==> src/rtl/serial_adder_pkg.sv <==
// ---------------------------------------------------------------------------
// serial_adder_pkg
//   Shared types and defaults for the serial-adder driver slice.
//   - SA_W        : default operand/sum width of the task2 adder
//   - drv_state_t : driver FSM states
// ---------------------------------------------------------------------------
package serial_adder_pkg;

    localparam int unsigned SA_W = 4;

    typedef enum logic [2:0] {
        IDLE,
        LOAD,
        START,
        WAIT,
        HOLD
    } drv_state_t;

endpackage

==> src/rtl/serial_adder_driver_timeout_timer.sv <==
// ---------------------------------------------------------------------------
// timeout_timer
//   Cycle counter bounding how long the driver waits for the adder.
//   Ports:
//     clk, rst_n : clock, asynchronous active-low reset
//     clr        : synchronous clear to 0 (has priority over en)
//     en         : count up by one
//     expired    : count has reached TIMEOUT-1
// ---------------------------------------------------------------------------
module timeout_timer #(
    parameter int unsigned TIMEOUT = 32
) (
    input  logic clk,
    input  logic rst_n,
    input  logic clr,
    input  logic en,
    output logic expired
);

    localparam int unsigned TW = $clog2(TIMEOUT);

    logic [TW-1:0] cnt_q;
    logic [TW-1:0] cnt_d;

    always_comb begin
        cnt_d = cnt_q;
        if (clr) begin
            cnt_d = '0;
        end else if (en) begin
            cnt_d = cnt_q + 1'b1;
        end
    end

    always_ff @(posedge clk or negedge rst_n) begin
        if (!rst_n) begin
            cnt_q <= '0;
        end else begin
            cnt_q <= cnt_d;
        end
    end

    assign expired = (cnt_q == TW'(TIMEOUT - 1));

endmodule

==> src/rtl/serial_adder_driver.sv <==
// ---------------------------------------------------------------------------
// serial_adder_driver
//   Initiator for the task2 serial adder. Takes operand pairs from a
//   valid/ready stream, sequences load/start into the adder, waits for a
//   rising edge of done and returns the sum (or a timeout error) on an
//   output valid/ready stream. One job in flight at a time.
//   Ports:
//     clk, rst_n          : clock, asynchronous active-low reset
//     in_valid/in_ready   : operand stream handshake (in_ready = IDLE)
//     in_a, in_b          : operands
//     load, start         : adder control, decoded from registered state
//     A, B                : registered operands to the adder
//     sum, done           : adder result and level done flag
//     out_valid/out_ready : result stream handshake
//     out_sum, out_err    : captured sum (0 on timeout), timeout flag
//     job_cnt             : results delivered, wraps
// ---------------------------------------------------------------------------
module serial_adder_driver
    import serial_adder_pkg::*;
#(
    parameter int unsigned W       = SA_W,
    parameter int unsigned TIMEOUT = 32,
    parameter int unsigned CNT_W   = 8
) (
    input  logic             clk,
    input  logic             rst_n,
    input  logic             in_valid,
    output logic             in_ready,
    input  logic [W-1:0]     in_a,
    input  logic [W-1:0]     in_b,
    output logic             load,
    output logic             start,
    output logic [W-1:0]     A,
    output logic [W-1:0]     B,
    input  logic [W-1:0]     sum,
    input  logic             done,
    output logic             out_valid,
    input  logic             out_ready,
    output logic [W-1:0]     out_sum,
    output logic             out_err,
    output logic [CNT_W-1:0] job_cnt
);

    drv_state_t       state_q, state_d;
    logic [W-1:0]     a_q, a_d;
    logic [W-1:0]     b_q, b_d;
    logic [W-1:0]     out_sum_q, out_sum_d;
    logic             out_err_q, out_err_d;
    logic [CNT_W-1:0] job_cnt_q, job_cnt_d;
    logic             done_q, done_d;

    logic tmr_clr;
    logic tmr_en;
    logic tmr_expired;
    logic done_rise;

    timeout_timer #(
        .TIMEOUT (TIMEOUT)
    ) u_timer (
        .clk     (clk),
        .rst_n   (rst_n),
        .clr     (tmr_clr),
        .en      (tmr_en),
        .expired (tmr_expired)
    );

    // Only a fresh rising edge counts: a done left high by the previous job
    // must not be mistaken for this job's result.
    assign done_rise = done & ~done_q;

    always_comb begin
        state_d   = state_q;
        a_d       = a_q;
        b_d       = b_q;
        out_sum_d = out_sum_q;
        out_err_d = out_err_q;
        job_cnt_d = job_cnt_q;
        done_d    = done;
        tmr_clr   = 1'b0;
        tmr_en    = 1'b0;

        unique case (state_q)
            IDLE: begin
                if (in_valid) begin
                    a_d     = in_a;
                    b_d     = in_b;
                    state_d = LOAD;
                end
            end
            LOAD: begin
                state_d = START;
            end
            START: begin
                tmr_clr = 1'b1;
                state_d = WAIT;
            end
            WAIT: begin
                tmr_en = 1'b1;
                // done rise is tested first so it wins over a same-cycle expiry
                if (done_rise) begin
                    out_sum_d = sum;
                    out_err_d = 1'b0;
                    state_d   = HOLD;
                end else if (tmr_expired) begin
                    out_sum_d = '0;
                    out_err_d = 1'b1;
                    state_d   = HOLD;
                end
            end
            HOLD: begin
                if (out_ready) begin
                    job_cnt_d = job_cnt_q + 1'b1;
                    state_d   = IDLE;
                end
            end
            default: begin
                state_d = IDLE;
            end
        endcase
    end

    always_ff @(posedge clk or negedge rst_n) begin
        if (!rst_n) begin
            state_q   <= IDLE;
            a_q       <= '0;
            b_q       <= '0;
            out_sum_q <= '0;
            out_err_q <= 1'b0;
            job_cnt_q <= '0;
            done_q    <= 1'b0;
        end else begin
            state_q   <= state_d;
            a_q       <= a_d;
            b_q       <= b_d;
            out_sum_q <= out_sum_d;
            out_err_q <= out_err_d;
            job_cnt_q <= job_cnt_d;
            done_q    <= done_d;
        end
    end

    assign in_ready  = (state_q == IDLE);
    assign load      = (state_q == LOAD) || (state_q == START);
    assign start     = (state_q == START);
    assign out_valid = (state_q == HOLD);
    assign A         = a_q;
    assign B         = b_q;
    assign out_sum   = out_sum_q;
    assign out_err   = out_err_q;
    assign job_cnt   = job_cnt_q;

endmodule

==> config.mk <==
export PLATFORM = ihp-sg13g2
export DESIGN_NAME = serial_adder_driver
export DESIGN_NICKNAME = d
export VERILOG_FILES = /design/src/rtl/serial_adder_pkg.sv /design/src/rtl/serial_adder_driver_timeout_timer.sv /design/src/rtl/serial_adder_driver.sv
export SDC_FILE = /design/constraint.sdc
export NUM_CORES = 1
export LEC_CHECK = 0
export ABC_AREA = 1
export BUFFER_PORTS_ARGS = -buffer_cell sg13g2_buf_2
export CAP_MARGIN = 20
export CORE_MARGIN = 20
export CORE_UTILIZATION = 51
export DETAILED_ROUTE_END_ITERATION = 12
export HOLD_SLACK_MARGIN = 0.03
export PLACE_DENSITY = 0.8
export SYNTH_ARGS = -nofsm -noshare
export SYNTH_HDL_FRONTEND = slang
export SYNTH_SLANG_ARGS = --single-unit
==> constraint.sdc <==
create_clock -name clk -period 0.96 [get_ports clk]
set_input_delay 0.048 -clock clk [delete_from_list [all_inputs] [get_ports clk]]
set_output_delay 0.048 -clock clk [all_outputs]
set_load 0.01 [all_outputs]
* Word level (Yosys, flattened, before mapping) *
Cells that the tools add are included.

storage, ports and cells
  output and inout port bits = 25
  register bits after elaboration = 30

cells by class
  add/subtract/negate cells = 2
  bitwise logic cells = 2
  equality and inequality tests = 8
  muxes and demuxes = 13
  reductions and logical operators = 8

operators by type and width
  kind                                                              number
  3-bit one-hot mux with 5 select lines                             1
  3-bit two-way mux                                                 4
  5-bit two-way mux                                                 2
  8-bit by 1-bit adder with 8-bit output (second input constant)    1
  4-bit two-way mux                                                 2
  3-bit by 2-bit == test with 1-bit output (second input constant)  2
  2-bit AND reduction                                               3
  5-bit by 1-bit adder with 5-bit output (second input constant)    1
  5-bit == test (second input constant)                             1
  1-bit two-way mux                                                 4
  2-bit nonzero test                                                2
  3-bit by 1-bit == test with 1-bit output (second input constant)  1
  3-bit == test (second input constant)                             1
  3-bit zero test                                                   1
  3-bit != test (second input constant)                             1
  3-bit AND reduction                                               1
  2-bit by 1-bit != test with 1-bit output (second input constant)  1
  2-bit != test (second input constant)                             1
  1-bit bitwise AND                                                 1
  1-bit logical OR                                                  1
  1-bit NOT                                                         1

* Logic depth before layout (Yosys ltp) *
Gate-level depths: netlist (run 1).

  depth after elaboration = 4
  mapped depth = 7
  gate-level depth less buffers = 7

* Cells and area by module *
A second synthesis (run 1) with hierarchy kept.

unflattened totals
  cell total of the unflattened synthesis = 123
  area, all modules = 2,366.0 sq um

by module, submodules not included
  module               cells an instance  times used  sequential area each (sq um)  area each (sq um)
  serial_adder_driver  95                 1           1,224.7                       1,916.0
  timeout_timer        28                 1           244.9                         450.0

* Least setup slack after synthesis (run 1) *
No wires, ideal clock.

  kind = flip-flop to flip-flop
  start = register state_q[2]
  end = register a_q[0], in the netlist A[0]
  clock period less this slack = 0.842 ns
  slack = 0.118 ns
  stages on the path, launching flop included = 6
  required time = 0.842 ns
  buffers on the path = 0
  arrival = 0.724 ns
  setup time = 0.118 ns
  cells stage by stage = dfrbpq_1 -> inv_4 -> nand2b_1 -> nor2_2 -> nand2_2 -> mux2_1

on the way
  longest elaborated chain between the ends = 2

RTL lines
  element                               line                        source
  from (decl)                           serial_adder_driver.sv:44   drv_state_t state_q, state_d;
  from (signal assigned)                serial_adder_driver.sv:132  state_q <= state_d;
  3-bit zero test                       n/a
  net in_ready                          serial_adder_driver.sv:28   output logic in_ready,
  2-bit AND reduction (no source line)  n/a
  to (signal assigned)                  serial_adder_driver.sv:125  a_q <= '0;
  to (signal assigned)                  serial_adder_driver.sv:133  a_q <= a_d;
  to (decl)                             serial_adder_driver.sv:45   logic [W-1:0] a_q, a_d;

The timed path passes the listed nets, and every way through them passes these cells.
A chain may end at the register's enable or synchronous reset.

* Worst setup path after layout (run 1) *
  start = register state_q[2]
  end = register a_q[1], in the netlist A[1]

on the way
  longest elaborated chain between the ends = 2

RTL lines
  element                               line                       source
  3-bit zero test                       serial_adder_driver.sv:82  unique case (state_q)
  2-bit AND reduction (no source line)  n/a

No other way between the ends.

==> flow_summary.yaml, run 1 <==
run_status:
  status: "complete, no violations"
synthesis:
  synth_ff_type: "dfrbpq_1"
  synth.avg_cell_area_um2: 18.99
  ys_ff_latch: 30
  ys_seq_area_share_pct: 61.41
  synth-xor-area-share_pct: 4.246
  syn_nets: 143
  synth_comb_area_leader: "simple AND/OR/NAND/NOR gates"
  yosys.area_share.simple_pct: 21.46
  synth_compound_area_share_pct: 2.654
  netlist_instances: 126
  syn_area_um2: 2393
  synth.mux.area_fraction_pct: 6.823
  synth.distinct_cells: 18
  ys.warnings.count: 1
global_route:
  antenna_found_initial: 0
  grt-ovfl-total: 0
  grt_use_total_pct: 5.758
  first_global_vias: 1187
  grt_pass1_wl_um: 7365
  grt_max_degree: 9
setup_path:
  reg2reg_to: "A[1]"
  r2r_setup_slack_ps: 60
  r2r-start: "state_q[2]"
  slowest_stage: "dfrbpq_1"
  cp_data_arrival_time_ps: 1000
  crit_path_max_fanout: 6
  crit_start: "state_q[2]"
  worstRegToRegCells: 6
  crit_end: "A[1]"
  worstSetupPathType: "reg -> reg"
  cp-end-kind: "register"
  critPathBufInv: 2
  critPathTopFamily: "simple AND/OR/NAND/NOR gates"
  crit_required_ps: 1060
  start_kind: "register"
  cpPeakStageDelay_ps: 230
  crit_cells: 6
  cp_cell_sequence: "inv_4, nand2b_1, nor2_2, nand2_2, buf_4, mux2_1"
detailed_routing:
  via_per_inst: 5.291
  finalWirelength_um: 4720
  routedWlPerCell_um: 22.91
  first_pass_iters: 4
  wl_metal3_um: 2155
  wl_metal4_um: 5
  vias: 1090
  wirelength_metal2_um: 2559
  drt_iter0_drc: 48
  drc: 0
  drt.antenna.violating_nets: 0
cts:
  cts_buffer_depth: 2
  insertion_delay_ps: 220
  cts_tree: "done"
  cts.clk_slew.worst_paths_ps: 50
  cts_sinks: 30
  cts_max_level: 3
  numCtsBuffers: 9
  clockRootBuffer: "buf_2"
run:
  cap_viol_max_count: 0
placement:
  routabilityCongestion: 0.5495
  placed_area_um2: 2838
  dpl.hpwl_um: 3523
  portBuffers: 41
finish:
  insertedDiodeCount: 0
  fin_util_pct: 73.16
  layout-drive-gt1-share_pct: 31.55
  syn_to_final_growth_pct: 33.89
  fin_nets: 223
  design_area_um2: 3204
min_path:
  holdPathStages: 4
  hold_path.class: "in -> reg"
floorplan:
  io_pins: 42
  core-area_um2: 4380
  die_area_um2: 11770
  taps: 0
  die_w_um: 108.5
  die_h_um: 108.5
  start_util_pct: 54.64
  rows: 17
sta:
  relSlewSlack_pct: 90.92
  slew_violations: 0
  finClkSkew_ps: 4.731
  drv_fanout: 0
  finalHoldViolations: 0
  setup_viol: 0
  tightestPinTransition_ps: 227.8
  fin_crit_sh_pct: 93.33
  clock.fmax_mhz: 1116
  period_needed_ps: 896.0
  fin_tns_setup_ps: 0
power_and_ir_drop:
  ir_drop_v: 0.01065
  powerDensity_nw_per_um2: 1226
  leakage_nw: 96.54
-- per-stage QoR --
stage,total power (W),worst slack (ps),hold WS (ps),instances
floorplan,0.002961,118.1,80.23,126
global placement,0.003393,72.25,145.4,177
detailed placement,0.003435,19.05,148.0,177
CTS,0.003915,9.644,31.57,200
global route,0.004152,-19.45,64.37,206
finish,0.003928,63.98,96.51,206
-- layout make-up --
class | count | area, um^2
flip-flops and latches | 30 | 1471
fillers | 197 | 1176
multi-input cells | 82 | 849.1
repair buffers | 69 | 709.4
clock buffers | 9 | 81.65
inverters | 14 | 81.65
clock inverters | 2 | 10.89
-- worst min path at each step --
stage | startpoint | endpoint | slack (ps)
floorplan | done | done_q | 80
global placement | done | done_q | 150
detailed placement | done | done_q | 150
CTS | in_a[1] | A[1] | 30
global route | out_ready | state_q[2] | 60
finish | out_ready | state_q[2] | 100
-- worst min-delay path, stage by stage --
cell and delay (ps):
buf_2 60, inv_1 40, nand2_1 60, nand3_1 70
-- cell usage in the layout, fill, tap and decap left out, drive strengths merged --
master       count
o21ai            5
dfrbpq          30
inv             16
buf             64
nand3           12
nor2            11
mux2             9
nand2           27
a21oi            2
nand3b           3
nand2b           2
xnor2            4
nor3             2
xor2             3
dlygate4sd3     14
nor2b            2
-- kinds of logic after synthesis --
kind of cell           after synthesis
AND/OR/NAND/NOR                     59
multiplexers                         9
flip-flops                          30
XOR/XNOR                             7
AO/OA/AOI/OAI                        7
buffers and inverters               14
-- synth_stat cells (2+ instances only) --
library cell | n | area (um^2)
xnor2_1 | 4 | 58.06
nand2_1 | 23 | 166.9
dfrbpq_1 | 30 | 1470
nor3_1 | 2 | 18.14
nor2_2 | 5 | 54.43
xor2_1 | 3 | 43.55
nand2b_1 | 2 | 18.14
inv_1 | 13 | 70.76
nor2_1 | 6 | 43.55
a21oi_1 | 2 | 18.14
nand3b_1 | 3 | 38.10
o21ai_1 | 5 | 45.36
mux2_1 | 9 | 163.3
nand3_1 | 12 | 108.9
nand2_2 | 4 | 43.55
-- routing by layer --
layer	GRT usage, %	part of all wire, %
Metal4	0	0.11
Metal3	9.200	46
Metal5	0	0
Metal2	14.52	54
-- state kept, by name, indices dropped and copies added (netlist names) --
| signal | flops |
|---|---|
| job_cnt | 8 |
| u_timer.cnt_q | 5 |
| A | 4 |
| B | 4 |
| out_sum | 4 |
| state_q | 3 |
| done_q | 1 |
| out_err | 1 |
-- power by group --
part           total [W]  switching [W]  internal, W
Combinational    0.00106       0.000531     0.000525
Clock           0.000453       0.000263     0.000189
Sequential       0.00242       0.000163      0.00226
Total            0.00393       0.000958      0.00297
-- timing repair --
item / CTS / global route
setup buffers: 0 / 4
gates resized for setup: 0 / 3
hold buffers: 12 / 2
endpoints found under the hold margin: 12 / 3
endpoints found under the setup margin: 0 / 11
(Power assumes the default switching activity.)
==> inputs of run 2 (changes only) <==
Settings changed: BUFFER_PORTS_ARGS -buffer_cell sg13g2_buf_2 to -buffer_cell sg13g2_buf_4.
==> run 2 against run 1 <==
Against the previous run: routed wire length is 9.2% higher; die area unchanged; sequential cell count unchanged; largest power group unchanged; final cell count increased by 1.5%; hold slack got worse by 15 ps; clock skew up 2.1 ps; global-route usage up 0.57 points; combinational power rose by 20%; total power rose by 6.1%; clock power increased by 4%; count of clock-buffer cells in the layout did not move; first-iteration DRC count is 6.3% higher.
==> flow_summary.yaml, run 2 (same netlist as run 1, synthesis figures left out) <==
run_status:
  status: "complete, no violations"
global_route:
  antenna_found_initial: 0
  grt_use_total_pct: 6.328
  grt-ovfl-total: 0
  first_global_vias: 1205
  grtUsagemetal4_pct: 0
  grt_pass1_wl_um: 8064
  grt_use_metal3_pct: 10.07
  grt_busiest_layer: "Metal2"
  grt_max_degree: 9
  grt_use_metal2_pct: 16.02
sta:
  fin_crit_sh_pct: 95.52
  slew_violations: 0
  fin_tns_setup_ps: 0
  setup_viol: 0
  finClkSkew_ps: 6.785
  clock.fmax_mhz: 1091
  period_needed_ps: 917.0
  relSlewSlack_pct: 90.61
  finalHoldViolations: 0
  drv_fanout: 0
  tightestPinTransition_ps: 235.4
  holdWs_ps: 81.63
floorplan:
  start_util_pct: 54.64
  die_area_um2: 11770
  die_h_um: 108.5
  io_pins: 42
  core-area_um2: 4380
  rows: 17
  taps: 0
  die_w_um: 108.5
detailed_routing:
  drt_iter0_drc: 51
  routedWlPerCell_um: 24.65
  via_per_inst: 5.478
  vias: 1145
  first_pass_iters: 4
  drc: 0
  finalWirelength_um: 5152
  drt.antenna.violating_nets: 0
power_and_ir_drop:
  powerDensity_nw_per_um2: 1202
  ir_drop_v: 0.01015
  leakage_nw: 89.53
finish:
  insertedDiodeCount: 0
  final_cell_mix: "buf_4 (42), dfrbpq_1 (27), nand2_1 (22)"
  layout_commonest_cell: "buf_4"
  fin_nets: 226
  fin_util_pct: 79.20
  largest_reg_flops: 8
  layout-drive-gt1-share_pct: 32.54
  syn_to_final_growth_pct: 44.96
cts:
  cts_tree: "done"
  clockRootBuffer: "buf_2"
  cts_sinks: 30
  numCtsBuffers: 9
  cts_buffer_depth: 2
  cts_max_level: 3
  cts.clk_slew.worst_paths_ps: 50
  insertion_delay_ps: 240
min_path:
  hold_path.class: "in -> reg"
setup_path:
  crit_path_max_fanout: 8
  crit_required_ps: 1070
  cp-end-kind: "register"
  start_kind: "register"
  cp_data_arrival_time_ps: 1030
  worstSetupPathType: "reg -> reg"
run:
  cap_viol_max_count: 0
placement:
  routabilityCongestion: 0.5499
  dpl.hpwl_um: 3652
  portBuffers: 41
==> run 2: cell count changes in the layout (fill, tap and decap cells not counted) <==
cell | before | now
buf_1 | 13 | 15
buf_2 | 50 | 9
dfrbpq_2 | 1 | 3
buf_4 | 1 | 42
buf_8 | 0 | 1
dfrbpq_1 | 29 | 27
==> run 2: layout make-up <==
type / instances / area [um^2]
Clock buffer: 9 / 81.65
Clock inverter: 2 / 10.89
Fill cell: 162 / 910.8
Inverter: 14 / 81.65
Multi-Input combinational cell: 82 / 849.1
Sequential cell: 30 / 1475
Timing Repair Buffer: 72 / 970.7
==> run 2: power breakdown <==
group / internal, W / total (W) / switching (W)
combinational: 0.000697 / 0.00127 / 0.000569
clock: 0.000189 / 0.000470 / 0.000280
sequential: 0.00226 / 0.00243 / 0.000173
==> run 2: final timing paths <==
path                                     to  slack (ps)  depth (start not counted)       start
max in group asynchronous  u_timer.cnt_q[0]         280                          3       rst_n
max                                    A[2]          40                          5  state_q[0]
min                              state_q[2]          80                          4   out_ready
min reg2reg                      out_sum[1]         300                          2  out_sum[1]
max reg2reg                            A[2]          40                          5  state_q[0]
min in group asynchronous           out_err         380                          2       rst_n
==> run 2: layer usage <==
metal	vias to the layer above	wire length (um)
Metal1	595	-
Metal2	520	2637
Metal3	30	2355
Metal4	0	158
Metal5	-	0
==> run 2: through the flow <==
| step | power [W] | instance area [um^2] | cells | worst slack, ps |
|---|---|---|---|---|
| after CTS | 0.004120 | 3382 | 201 | 12.36 |
| after global routing | 0.004386 | 3469 | 209 | -12.72 |
| after detailed placement | 0.003621 | 3046 | 175 | -7.241 |
| after global placement | 0.003577 | 3046 | 175 | 41.87 |
| final | 0.004169 | 3469 | 209 | 43.04 |
| after floorplan | 0.002961 | 2393 | 126 | 118.1 |
==> run 2: timing repair <==
action                                 in CTS  in global routing
resized for setup                           0                  5
setup buffers                               1                  8
endpoints found under the hold margin      14                  0
setup endpoints to repair                   4                 19
hold buffers                               14                  0
pin swaps                                   1                  5
==> run 2: worst max-delay path: stages (launching register included) <==
cell      delay, ps
dfrbpq_1        220
nand2b_1        140
nor2_2          120
nand2_2          90
buf_8           100
mux2_1          130
==> inputs of run 3 (changes only) <==
Settings changed: BUFFER_PORTS_ARGS -buffer_cell sg13g2_buf_4 to not set, CORE_UTILIZATION 51 to 53, DONT_BUFFER_PORTS set to 1, PLACE_DENSITY 0.8 to 0.72.
==> run 3 against run 2 <==
Against the previous run: the flow now finishes with violations (hold timing); final cell count is 22% lower; sequential cell count unchanged; critical path depth increased by 1; maximum frequency up 8.0%; clock power is 2% lower; hold slack worse by 180 ps; register-to-register slack improved by 70 ps; count of clock-buffer cells in the layout did not move; first-iteration DRC count is 39% lower; global-route usage down 0.75 points; worst setup slack better by 68 ps; sequential power increased by 3%; highest routed layer unchanged.
==> flow_summary.yaml, run 3 (same netlist as run 1, synthesis figures left out) <==
run_status:
  status: "finished with violations"
  violations: "hold timing"
cts:
  holdBufCountCts: 15
  cts_buffer_depth: 2
  cts.clk_slew.worst_paths_ps: 50
  numCtsBuffers: 9
  cts_max_level: 3
  clockRootBuffer: "buf_2"
  insertion_delay_ps: 240
  cts_sinks: 30
  cts_tree: "done"
finish:
  fillers: 210
  insertedDiodeCount: 0
  syn_to_final_growth_pct: 18.73
  layout-drive-gt1-share_pct: 14.63
  fin_nets: 181
  layout_commonest_cell: "dfrbpq_1"
  largest_reg_flops: 8
  finalNonFillerCells: 164
  final_cell_mix: "dfrbpq_1 (29), nand2_1 (22), inv_1 (15), dlygate4sd3_1 (15), nand3_1 (12)"
sta:
  fin_crit_sh_pct: 88.45
  tightestPinTransition_ps: 135.3
  rsz0062_at_grt: "no"
  finClkSkew_ps: 4.777
  setup_viol: 0
  period_needed_ps: 849.1
  drv_fanout: 0
  clock.fmax_mhz: 1178
  holdWs_ps: -95.25
  finalHoldViolations: 30
  fin_tns_setup_ps: 0
  relSlewSlack_pct: 94.60
  slew_violations: 0
detailed_routing:
  drc: 0
  vias: 927
  via_per_inst: 5.652
  finalWirelength_um: 4131
  first_pass_iters: 2
  drt_iter0_drc: 31
  routedWlPerCell_um: 25.19
  drt.antenna.violating_nets: 0
floorplan:
  io_pins: 42
  die_area_um2: 11490
  start_util_pct: 55.82
  die_w_um: 107.2
  core-area_um2: 4287
  die_h_um: 107.2
  taps: 0
  rows: 17
placement:
  routabilityCongestion: 0.5159
  portBuffers: 0
  dpl.hpwl_um: 3031
  place_inst: 136
global_route:
  first_global_vias: 991
  antenna_found_initial: 0
  grt_use_total_pct: 5.575
  grt-ovfl-total: 0
  grt_pass1_wl_um: 6400
  grt_max_degree: 31
setup_path:
  crit_required_ps: 1090
  worstSetupPathType: "reg -> reg"
  cp_data_arrival_time_ps: 970
  cp-end-kind: "register"
  crit_path_max_fanout: 6
  start_kind: "register"
power_and_ir_drop:
  powerDensity_nw_per_um2: 1295
  leakage_nw: 106.8
  ir_drop_v: 0.007854
run:
  cap_viol_max_count: 0
min_path:
  hold_path.class: "in -> async"
## run 3: changes by cell type in the layout (fill, tap and decap cells not counted)
cell,delta
nor2_2,-1
dfrbpq_1,+2
buf_2,+1
buf_1,-5
buf_4,-42
nor2_1,+1
dfrbpq_2,-2
dlygate4sd3_1,+1
## run 3: area by class of cell
class,count,area [um^2],share of cell area (%)
clock inverters,2,10.89,0.3831
inverters,14,81.65,2.874
clock buffers,9,81.65,2.874
multi-input cells,82,845.5,29.76
flip-flops and latches,30,1471,51.79
repair buffers,27,350.2,12.32
## run 3: final timing paths
| path | startpoint | endpoint | slack (ps) | cells past startpoint |
|---|---|---|---|---|
| max | state_q[0] | out_sum[0] | 110 | 6 |
| min | rst_n | out_sum[1] | -100 | 0 |
| max reg2reg | state_q[0] | out_sum[0] | 110 | 6 |
| min reg2reg | u_timer.cnt_q[2] | u_timer.cnt_q[2] | 320 | 2 |
| max in group asynchronous | rst_n | u_timer.cnt_q[3] | 1030 | 0 |
| min in group clk | done | state_q[2] | 70 | 3 |
## run 3: what timing repair did
action	CTS	global route
setup endpoints to repair	0	10
hold endpoints to repair	45	30
resized for setup	0	2
setup buffers	0	2
## run 3: critical path, stage by stage, from the launching register on
cell,delay [ps]
dfrbpq_1,230
nand2_2,80
nor2_2,80
nand3_1,100
buf_1,130
nand3_1,50
nand2_1,50
## run 3: metal layers
metal,vias up,track usage [%],wire (um)
Metal1,507,-,-
Metal2,414,14.10,2291
Metal3,6,8.850,1820
Metal4,0,0,20
Metal5,-,0,0
## run 3: per-stage QoR
| stage | utilization (%) | power (W) | setup WS [ps] | hold slack (ps) | cell area, um^2 |
|---|---|---|---|---|---|
| 4_1_cts | 65.43 | 0.003679 | 35.74 | -86.63 | 2805 |
| 3_3_place_gp | 57.55 | 0.003156 | 115.4 | 80.73 | 2468 |
| 2_1_floorplan | - | 0.002961 | 118.1 | 80.23 | 2393 |
| 3_5_place_dp | 57.55 | 0.003189 | 83.16 | 80.74 | 2468 |
| 6_report | 66.27 | 0.003680 | 110.9 | -95.25 | 2841 |
| 5_1_grt | 66.27 | 0.003895 | 3.938 | -124.9 | 2841 |
## run 3: power breakdown
group          switching [W]  internal, W  total, W
Clock               0.000272     0.000189  0.000461
Sequential          0.000239      0.00226   0.00250
Combinational       0.000370     0.000351  0.000721
